==> src/rtl/board_mem_arbiter.sv <==
// board_mem_arbiter
// Shares the single-port board RAM between the flipper (0, read/write),
// the validator (1, read) and the display scanner (2, read).
//   clock, reset           : rising-edge clock, async active-high reset
//   req/we/addr/wdata_x_i  : per-requester access request, held until gnt
//   gnt_x_o                : one-cycle grant pulse (registered)
//   rvalid_x_o, rdata_o    : read return, rdata_o shared and qualified by rvalid
//   lock0_i                : flipper keeps top priority while set
//   mem_*                  : RAM port; mem_rdata_i valid RD_LAT cycles after address
//   oob_o                  : pulse in the grant cycle of an off-board access
module board_mem_arbiter #(
    parameter int ADDR_W  = 7,
    parameter int DATA_W  = 2,
    parameter int N_CELLS = 100,
    parameter int RD_LAT  = 1
) (
    input  logic              clock,
    input  logic              reset,
    input  logic              req_0_i,
    input  logic              we_0_i,
    input  logic [ADDR_W-1:0] addr_0_i,
    input  logic [DATA_W-1:0] wdata_0_i,
    output logic              gnt_0_o,
    output logic              rvalid_0_o,
    input  logic              req_1_i,
    input  logic              we_1_i,
    input  logic [ADDR_W-1:0] addr_1_i,
    input  logic [DATA_W-1:0] wdata_1_i,
    output logic              gnt_1_o,
    output logic              rvalid_1_o,
    input  logic              req_2_i,
    input  logic              we_2_i,
    input  logic [ADDR_W-1:0] addr_2_i,
    input  logic [DATA_W-1:0] wdata_2_i,
    output logic              gnt_2_o,
    output logic              rvalid_2_o,
    input  logic              lock0_i,
    output logic [DATA_W-1:0] rdata_o,
    output logic [ADDR_W-1:0] mem_addr_o,
    output logic              mem_we_o,
    output logic [DATA_W-1:0] mem_wdata_o,
    input  logic [DATA_W-1:0] mem_rdata_i,
    output logic              oob_o
);
    logic [2:0]             req, we;
    logic [2:0][ADDR_W-1:0] addr;
    logic [2:0][DATA_W-1:0] wdata;

    assign req   = {req_2_i, req_1_i, req_0_i};
    assign we    = {we_2_i, we_1_i, we_0_i};
    assign addr  = {addr_2_i, addr_1_i, addr_0_i};
    assign wdata = {wdata_2_i, wdata_1_i, wdata_0_i};

    logic [2:0]        gnt_q;
    logic [1:0]        ptr_q;
    logic [ADDR_W-1:0] mem_addr_q;
    logic              mem_we_q;
    logic [DATA_W-1:0] mem_wdata_q;
    logic              oob_q;

    // Read tracking. Stage 0 is loaded together with gnt (the address cycle);
    // stage RD_LAT lines up with the cycle the RAM presents the data.
    logic [RD_LAT:0]      vld_pipe_q;
    logic [RD_LAT:0]      oob_pipe_q;
    logic [RD_LAT:0][1:0] id_pipe_q;

    // A requester granted in this cycle still shows its old req; mask it.
    logic [2:0] elig;
    assign elig = req & ~gnt_q;

    logic       win_vld;
    logic [1:0] win_id;
    logic [2:0] slot;

    always_comb begin
        win_vld = 1'b0;
        win_id  = 2'd0;
        slot    = 3'd0;
        for (int k = 0; k < 3; k++) begin
            slot = {1'b0, ptr_q} + 3'(k);
            if (slot >= 3'd3) slot = slot - 3'd3;
            if (!win_vld && elig[slot[1:0]]) begin
                win_vld = 1'b1;
                win_id  = slot[1:0];
            end
        end
    end

    logic [ADDR_W-1:0] sel_addr;
    logic [DATA_W-1:0] sel_wdata;
    logic              sel_we, sel_oob;
    logic [1:0]        ptr_d;

    assign sel_addr  = addr[win_id];
    assign sel_wdata = wdata[win_id];
    assign sel_we    = we[win_id];
    assign sel_oob   = int'(sel_addr) >= N_CELLS;
    // A locked flipper grant leaves the pointer on itself.
    assign ptr_d     = (lock0_i && win_id == 2'd0) ? 2'd0 :
                       (win_id == 2'd2) ? 2'd0 : win_id + 2'd1;

    always_ff @(posedge clock or posedge reset) begin
        if (reset) begin
            gnt_q       <= '0;
            ptr_q       <= '0;
            mem_addr_q  <= '0;
            mem_we_q    <= 1'b0;
            mem_wdata_q <= '0;
            oob_q       <= 1'b0;
            vld_pipe_q  <= '0;
            oob_pipe_q  <= '0;
            id_pipe_q   <= '0;
        end else begin
            gnt_q    <= '0;
            mem_we_q <= 1'b0;
            oob_q    <= 1'b0;
            if (win_vld) begin
                gnt_q[win_id] <= 1'b1;
                mem_addr_q    <= sel_addr;
                mem_we_q      <= sel_we & ~sel_oob;
                mem_wdata_q   <= sel_wdata;
                oob_q         <= sel_oob;
                ptr_q         <= ptr_d;
            end
            // Writes (including suppressed off-board ones) never return data.
            vld_pipe_q[0] <= win_vld & ~sel_we;
            oob_pipe_q[0] <= sel_oob;
            id_pipe_q[0]  <= win_id;
            for (int i = 1; i <= RD_LAT; i++) begin
                vld_pipe_q[i] <= vld_pipe_q[i-1];
                oob_pipe_q[i] <= oob_pipe_q[i-1];
                id_pipe_q[i]  <= id_pipe_q[i-1];
            end
        end
    end

    logic       tail_vld;
    logic [1:0] tail_id;
    assign tail_vld = vld_pipe_q[RD_LAT];
    assign tail_id  = id_pipe_q[RD_LAT];

    assign gnt_0_o     = gnt_q[0];
    assign gnt_1_o     = gnt_q[1];
    assign gnt_2_o     = gnt_q[2];
    assign rvalid_0_o  = tail_vld && tail_id == 2'd0;
    assign rvalid_1_o  = tail_vld && tail_id == 2'd1;
    assign rvalid_2_o  = tail_vld && tail_id == 2'd2;
    // Driven to zero between returns so it reads 0 out of reset.
    assign rdata_o     = !tail_vld ? '0 : oob_pipe_q[RD_LAT] ? '1 : mem_rdata_i;
    assign mem_addr_o  = mem_addr_q;
    assign mem_we_o    = mem_we_q;
    assign mem_wdata_o = mem_wdata_q;
    assign oob_o       = oob_q;
endmodule

==> config.mk <==
export PLATFORM = ihp-sg13g2
export DESIGN_NAME = board_mem_arbiter
export DESIGN_NICKNAME = d
export VERILOG_FILES = /design/src/rtl/board_mem_arbiter.sv
export SDC_FILE = /design/constraint.sdc
export NUM_CORES = 1
export LEC_CHECK = 0
export BUFFER_PORTS_ARGS = -buffer_cell sg13g2_buf_2
export CAP_MARGIN = 0
export CELL_PAD_IN_SITES_DETAIL_PLACEMENT = 0
export CELL_PAD_IN_SITES_GLOBAL_PLACEMENT = 1
export CORE_UTILIZATION = 36
export CTS_CLUSTER_SIZE = 7
export DETAILED_ROUTE_END_ITERATION = 8
export PLACE_DENSITY_LB_ADDON = 0.1
export SLEW_MARGIN = 20
export SYNTH_ARGS = -nofsm -noshare
export SYNTH_HDL_FRONTEND = slang
export SYNTH_SLANG_ARGS = --single-unit
==> constraint.sdc <==
create_clock -name clock -period 2 [get_ports clock]
set_input_delay 0.5 -clock clock [delete_from_list [all_inputs] [get_ports clock]]
set_output_delay 0.5 -clock clock [all_outputs]
set_load 0.05 [all_outputs]
-- Word level (Yosys, flattened, before mapping)
Cells that the tools add are included.
- logic and storage cells: 75
- bits in registers: 24
- add/sub/neg operators: 6
- bitwise operators: 6
- order comparisons: 9
- eq/ne operators: 3
- reduce and logical (&&, ||, !) cells: 11
- mux-type cells: 30
- operators by type and width (cell ; number):
    $mux 2 ; 11
    $bmux 7 s2 ; 1
    $lt 2x3->1 const B ; 4
    $mux 1 ; 10
    $bmux 1 s2 ; 4
    $ge 7x7->1 const B ; 1
    $logic_and 1x1->1 ; 7
    $mux 7 ; 1
    $ge 3x2->1 const B ; 2
    $sub 2x2->2 const B ; 3
    $bmux 2 s2 ; 1
    $eq 2x2->1 const B ; 2
    $logic_not 2->1 ; 2
    $add 2x1->3 const B ; 1
    $add 2x2->3 const B ; 1
    $and 3x3->3 ; 1
    $mux 3 ; 1
    $not 3->3 ; 1
    $add 2x1->2 const B ; 1
    $and 1x1->1 ; 2
    $demux 1 s2 ; 1
    $eq 2x1->1 const B ; 1
    $ge 2x1->1 const B ; 1
    $ge 2x2->1 const B ; 1
    2 further kinds ; 4

-- Longest topological paths before layout
Gate-level depths: netlist of the first run.
- depth after elaboration: 17
- depth in mapped cells: 8

-- Least setup slack after synthesis of the first run
OpenSTA, ideal clock, no wires.
- kind: input to register
- from: in req_0_i
- to: reg mem_we_q (netlist: mem_we_o)
- setup time: 0.118 ns
- cell stages on the path: 8
- slack: 0.393 ns
- buffers on the path: 0
- arrival time: 1.489 ns
- cell sequence: nor2b_2 > a22oi_1 > nand2_2 > inv_16 > a22oi_1 > a221oi_1 > a21o_2 > and3_1
- word-level cells in the longest chain between the ends: 16
- elaborated cells on any way between the ends: 25
- those cells by class: order compare: 1; mux: 17; bitwise: 3; reduce/logical: 4
- ends and longest elaborated chain (element ; line ; source):
    start, declared ; 19 ; input logic req_0_i,
    $and 3x3->3 * ; 69 ; assign elig = req & ~gnt_q;
    $bmux 1 s2 ; 82 ; if (!win_vld && elig[slot[1:0]]) begin
    $mux 1 (implied by the code) ; 82 ;
    $mux 1 ; 82 ;
    $logic_not 1->1 ; 82 ;
    $logic_and 1x1->1 ; 82 ;
    $mux 1 ; 82 ;
    $logic_not 1->1 ; 82 ;
    $logic_and 1x1->1 ; 82 ;
    $mux 2 ; 82 ;
    $bmux 7 s2 ; 94 ; assign sel_addr = addr[win_id];
    $mux 7 (implied by the code) ; 94 ;
    $ge 7x7->1 ; 97 ; assign sel_oob = int'(sel_addr) >= N_CELLS;
    $not 1->1 ; 120 ; mem_we_q <= sel_we & ~sel_oob;
    $and 1x1->1 ; 120 ;
    $mux 1 * ; 117 ; if (win_vld) begin
    end signal, assigned ; 120 ;
    end, declared ; 57 ; logic mem_we_q;
Every way passes the cells marked *; elsewhere a longest branch is shown, timed or not. The select of a mux whose other input is x is not followed.
A chain may end at the register's enable or synchronous reset.

-- Worst setup path after layout of the first run
Ends and elaborated chain as after synthesis.

==> results of run 1 <==
==> cell usage after synthesis (all sizes together) <==
cell type / number
dfrbpq: 22
or3: 1
nand3: 7
and3: 2
nand3b: 1
a21o: 7
nand2b: 5
mux2: 1
nor4: 3
nand2: 10
nor2b: 3
a22oi: 3
a21oi: 4
nor2: 19
inv: 22
nor3: 3
and2: 1
buf: 3
o21ai: 17
a221oi: 4
==> worst reg2reg max path, stage by stage, from the launching register on <==
cell	delay (ps)
dfrbpq_1	210
nand2b_1	110
a221oi_1	250
nor2_2	130
inv_4	60
a22oi_1	90
a221oi_1	200
a21o_2	160
and3_1	110
==> metrics by stage <==
step	cells	instance area, um2
global placement	200	2680
global route	207	2760
finish	207	2760
detailed placement	200	2680
floorplan	138	2130
CTS	207	2760
==> registers in the layout (all words and copies together) (netlist names) <==
register / cells
mem_wdata_o: 2
id_pipe_q: 1
oob_pipe_q: 2
mem_we_o: 1
vld_pipe_q: 2
oob_o: 1
ptr_q: 2
tail_id: 2
gnt_q: 2
mem_addr_o: 7
==> metal layers <==
metal | global-route usage (%) | share of wire, % | vias to the layer above
Metal2 | 13.0 | 53 | 497
Metal5 | 0 | 0 | -
Metal4 | 0 | 0.86 | 0
Metal1 | - | - | 620
Metal3 | 9.45 | 46 | 14
==> cell families (layout without fill, tap and decap cells) <==
family,Yosys count,count (layout),share of synthesized area [%]
DFF,22,22,50.6
muxes,1,1,0.853
buffers and inverters,25,94,8.36
AOI/OAI and AO/OA,35,35,17.5
and+or+nand+nor,55,55,22.7
==> layout by cell type, fill, tap and decap left out, drive strengths merged <==
cell    instances
o21ai          17
a21oi           4
and3            2
a22oi           3
nand3b          1
nand2          10
and2            1
nor2           19
nand3           7
or3             1
buf            70
dfrbpq         22
nor2b           3
a21o            7
a221oi          4
inv            24
nor3            3
nor4            3
nand2b          5
mux2            1
==> power breakdown <==
part,switching (mW),internal (mW),total (mW)
combinational,0.590,0.285,0.875
clock,0.0925,0.0950,0.188
sequential,0.0698,0.878,0.948
==> worst paths after layout <==
path	endpoint	slack, ps
min in group asynchronous	mem_wdata_o[0]	550
worst min register to register	vld_pipe_q[1]	200
worst min-delay path	vld_pipe_q[1]	200
worst max-delay path	mem_we_o	420
max in group asynchronous	mem_addr_o[4]	1140
worst max register to register	mem_we_o	560
==> cell type report <==
type	instances	area, um2	share of cell area, %
multi-input combinational	91	873	31.6
inverter	22	154	5.58
timing repair buffer	65	573	20.8
sequential	22	1080	39.0
clock inverter	2	10.9	0.394
clock buffer	5	72.6	2.63
==> results.cfg, run 1 <==
[clock_tree]
htree_levels = 2
postCtsSetupBuffers = 0
clock-sinks = 22
cts_resized = 0
clk_path_buf_depth = 2
clk_pin_slew_ps = 40
cts-buffers-inserted = 5
tritoncts = done
clk_latency_ps = 190
clock_tree.root_cell = buf_4
cts-hold-fix-buffers = 0

[sta]
fin_crit_ps = 1580
timing.fmax_mhz = 634
tightest_slew_ps = 250
maxSlewHeadroom_pct = 90.0
worst_slack_ps = 424
finalCritPeriodShare_pct = 78.8
finalClockSkew_ps = 7.79
whs_ps = 198
final.setup.tns_ps = 0
final-max-slew-violation-count = 0
drv_fanout = 0
rsz0062_at_grt = no
finalSetupViolCount = 0
hold_violations = 0

[finish]
utilization_pct = 50.4
fillers = 344
nNetsFinal = 245
syn2layout_area_growth_pct = 29.8
drive_above_1_share_pct = 32.9
antenna_cells = 0

[setup_path]
cp_top_family = compound AO/OA/AOI/OAI gates
cp_max_fo = 7
critPathMostFrequentCell = a22oi_1
cp.depth = 9
crit_path_start = req_0_i
crit_required_ps = 2070
crit_type = primary input to register
start_kind = primary input
slowest_delay_ps = 230
r2r_cells = 8
cp.buffers_inverters = 2
cp_slowest_cell = nand2_2
crit_chain = buf_2 -> nor2b_2 -> a22oi_1 -> nand2_2 -> inv_16 -> a22oi_1 -> a221oi_1 -> a21o_2 -> and3_1
crit_path_end_kind = register
r2r-start = ptr_q[1]
crit_arrival_ps = 1650

[routing]
metal2Wirelength_um = 2600
routed_wl_um = 4880
wl_per_cell_um = 23.6
wl_metal4_um = 42
routed-wl-metal3_um = 2240
postRouteAntennaNets = 0
vias_per_cell = 5.46
drtPass1Iterations = 4
drtIter0Drc = 38
remaining_drc_errors = 0
num_vias = 1131

[power_and_ir_drop]
vdd_drop_max_v = 0.00327
power.density_nw_per_um2 = 728
power_mw = 2.01
p_leak_nw = 181

[min_path]
min_delay_path_depth = 0
hold_class = register to register
worstHoldStart = vld_pipe_q[0]

[logic_synthesis]
seq_area_frac_synth_pct = 50.6
ys_types = 28
yosys_warnings = 1
synth_area_leaders = dfrbpq_1, o21ai_1, nor2_1, inv_1, a21o_1
synth_area_um2 = 2130
ys_ff_latch = 22
syn_avg_cell_area_um2 = 15.4
yosys.area.top_type = dfrbpq_1
synthCells = 138
synth_nets = 176
yosysTopAreaCellShare_pct = 50.6

[global_route]
grt_max_degree = 9
antenna_found_initial = 0
grtUsageTotal_pct = 5.52
grt_pass1_vias = 1229
grt_first_pass_wirelength_um = 7500
grt_overflow = 0

[die]
core_um2 = 5480
die_area_um2 = 12500
die_w_um = 112
taps = 0
core.rowCount = 19
start_util_pct = 38.8
io-pin-count = 57
die_h_um = 112

[placement]
dp_hpwl_um = 4110
pre_cts_slack_ps = 235
routabilityCongestion = 0.523
port-buffer-count = 56

[run_status]
status = finished, final reports clean

[flow_run]
maxCapViolations = 0
Power figures use the tool's default switching activity.
==> inputs of run 2 (changes only) <==
Settings changed: CORE_UTILIZATION 36 to 32.
Clock period 2 ns to 1.4 ns, I/O delays scaled along.
==> results.cfg, run 2 (synthesis gave the netlist of run 1 again) <==
[run_status]
status = finished, final reports clean

[sta]
finalCritPeriodShare_pct = 95.0
drv_fanout = 0
finalSetupViolCount = 0
tightest_slew_ps = 209
final-max-slew-violation-count = 0
worst_slack_ps = 70.7
fin_crit_ps = 1330
hold_violations = 0
maxSlewHeadroom_pct = 91.7
rsz0062_at_grt = yes
finalClockSkew_ps = 3.63
timing.fmax_mhz = 752

[finish]
layout_commonest_cell = buf_2
syn2layout_area_growth_pct = 40.8
antenna_cells = 0
drive_above_1_share_pct = 31.3
layout_common_cells = buf_2, buf_1, inv_1, dfrbpq_1, nor2_1
largest_register_ffs = 7
nNetsFinal = 271
fin_cells = 233
fillers = 428

[clock_tree]
tritoncts = done
cts-hold-fix-buffers = 0
clk_pin_slew_ps = 40
cts-buffers-inserted = 5
htree_levels = 2
clock_tree.root_cell = buf_4
clock-sinks = 22
clk_latency_ps = 180
clk_path_buf_depth = 2

[global_route]
grt_max_degree = 9
antenna_found_initial = 0
grt_first_pass_wirelength_um = 8210
grtUsageTotal_pct = 5.40
grt_overflow = 0
grt_pass1_vias = 1292

[routing]
metal2Wirelength_um = 2960
routed_wl_um = 5230
wl_per_cell_um = 22.4
num_vias = 1219
drtPass1Iterations = 4
remaining_drc_errors = 0
routed-wl-metal3_um = 2130
highest_layer = Metal4
vias_per_cell = 5.23
postRouteAntennaNets = 0
wl_metal4_um = 134
drtIter0Drc = 83

[placement]
pre_cts_slack_ps = -94.3
dp.cells = 225
routabilityCongestion = 0.547
port-buffer-count = 56
dp_hpwl_um = 4410

[die]
die_h_um = 117
die_w_um = 117
core_um2 = 6440
core.rowCount = 21
start_util_pct = 33.1
io-pin-count = 57
die_area_um2 = 13600
taps = 0

[setup_path]
crit_arrival_ps = 1400
crit_path_end_kind = register
start_kind = primary input
cp_max_fo = 5
crit_chain = buf_8 -> nor2b_2 -> a221oi_1 -> nor2_2 -> nand3b_1 -> a221oi_1 -> a21o_2 -> and3_1
crit_type = primary input to register
cp_slowest_cell = a221oi_1
slowest_delay_ps = 170
crit_required_ps = 1470
critPathMostFrequentCell = a221oi_1

[min_path]
hold_class = register to register

[power_and_ir_drop]
vdd_drop_max_v = 0.00713
p_seq_share_pct = 44.7
power.density_nw_per_um2 = 1010
p_int_mw = 1.91
pwr-share-clk_pct = 8.7
pwr-share-comb_pct = 46.6
p_leak_nw = 227
switching_share_pct = 36.9
p_sw_mw = 1.11

[flow_run]
maxCapViolations = 0
run 2: changes by cell type in the layout (fill, tap and decap cells not counted):
cell and delta:
buf_8 +2, a21oi_1 -1, buf_1 +22, buf_2 +1
buf_4 +1, a21oi_2 +1
run 2: per-stage QoR:
step	utilization (%)	total power, mW	hold slack [ps]	instance area (um2)	setup TNS (ps)
after floorplan	-	2.24	184	2130	-34.6
after global placement	44.8	2.75	185	2890	-184
after detailed placement	44.8	2.77	184	2890	-285
after CTS	46.1	3.04	194	2970	0
after global routing	46.5	3.22	200	3000	-34.6
final	46.5	3.02	195	3000	0
run 2: final timing paths:
| check | to | start | slack, ps | cells after the start |
|---|---|---|---|---|
| setup / recovery | mem_we_o | req_0_i | 70 | 8 |
| hold / removal | oob_pipe_q[1] | oob_pipe_q[0] | 200 | 0 |
| setup reg to reg | mem_we_o | ptr_q[1] | 70 | 8 |
| hold reg to reg | oob_pipe_q[1] | oob_pipe_q[0] | 200 | 0 |
| max in group asynchronous | oob_o | reset | 640 | 3 |
| min in group asynchronous | vld_pipe_q[1] | reset | 480 | 2 |
run 2: power groups by stage:
stage	combinational (mW)	clock, mW	sequential [mW]
6_report	1.41	0.263	1.35
5_1_grt	1.54	0.293	1.38
4_1_cts	1.41	0.273	1.36
3_5_place_dp	1.41	0	1.36
3_3_place_gp	1.39	0	1.36
2_1_floorplan	0.591	0	1.65
run 2: final cells by class:
type                            count  area, um2  share of cell area [%]
Clock buffer                        5       72.6                    2.42
Clock inverter                      2       10.9                   0.363
Inverter                           22        154                    5.15
Multi-Input combinational cell     91        878                    29.3
Sequential cell                    22       1080                    36.0
Timing Repair Buffer               91        804                    26.8
run 2: worst max-delay path: cells and delay by family:
| kind | cells | cell delay [ps] |
|---|---|---|
| compound gates | 3 | 440 |
| buf+inv | 1 | 50 |
| simple gates | 4 | 560 |
run 2: metal layers:
metal	track usage (%)	vias up
Metal3	7.98	22
Metal2	14.5	524
Metal4	0	0
Metal1	-	673
Metal5	0	-
run 2: what timing repair did:
item | 4_1_cts | 5_1_grt
setup endpoints to repair | 0 | 1
setup buffers | 0 | 1
gates resized for setup | 0 | 2
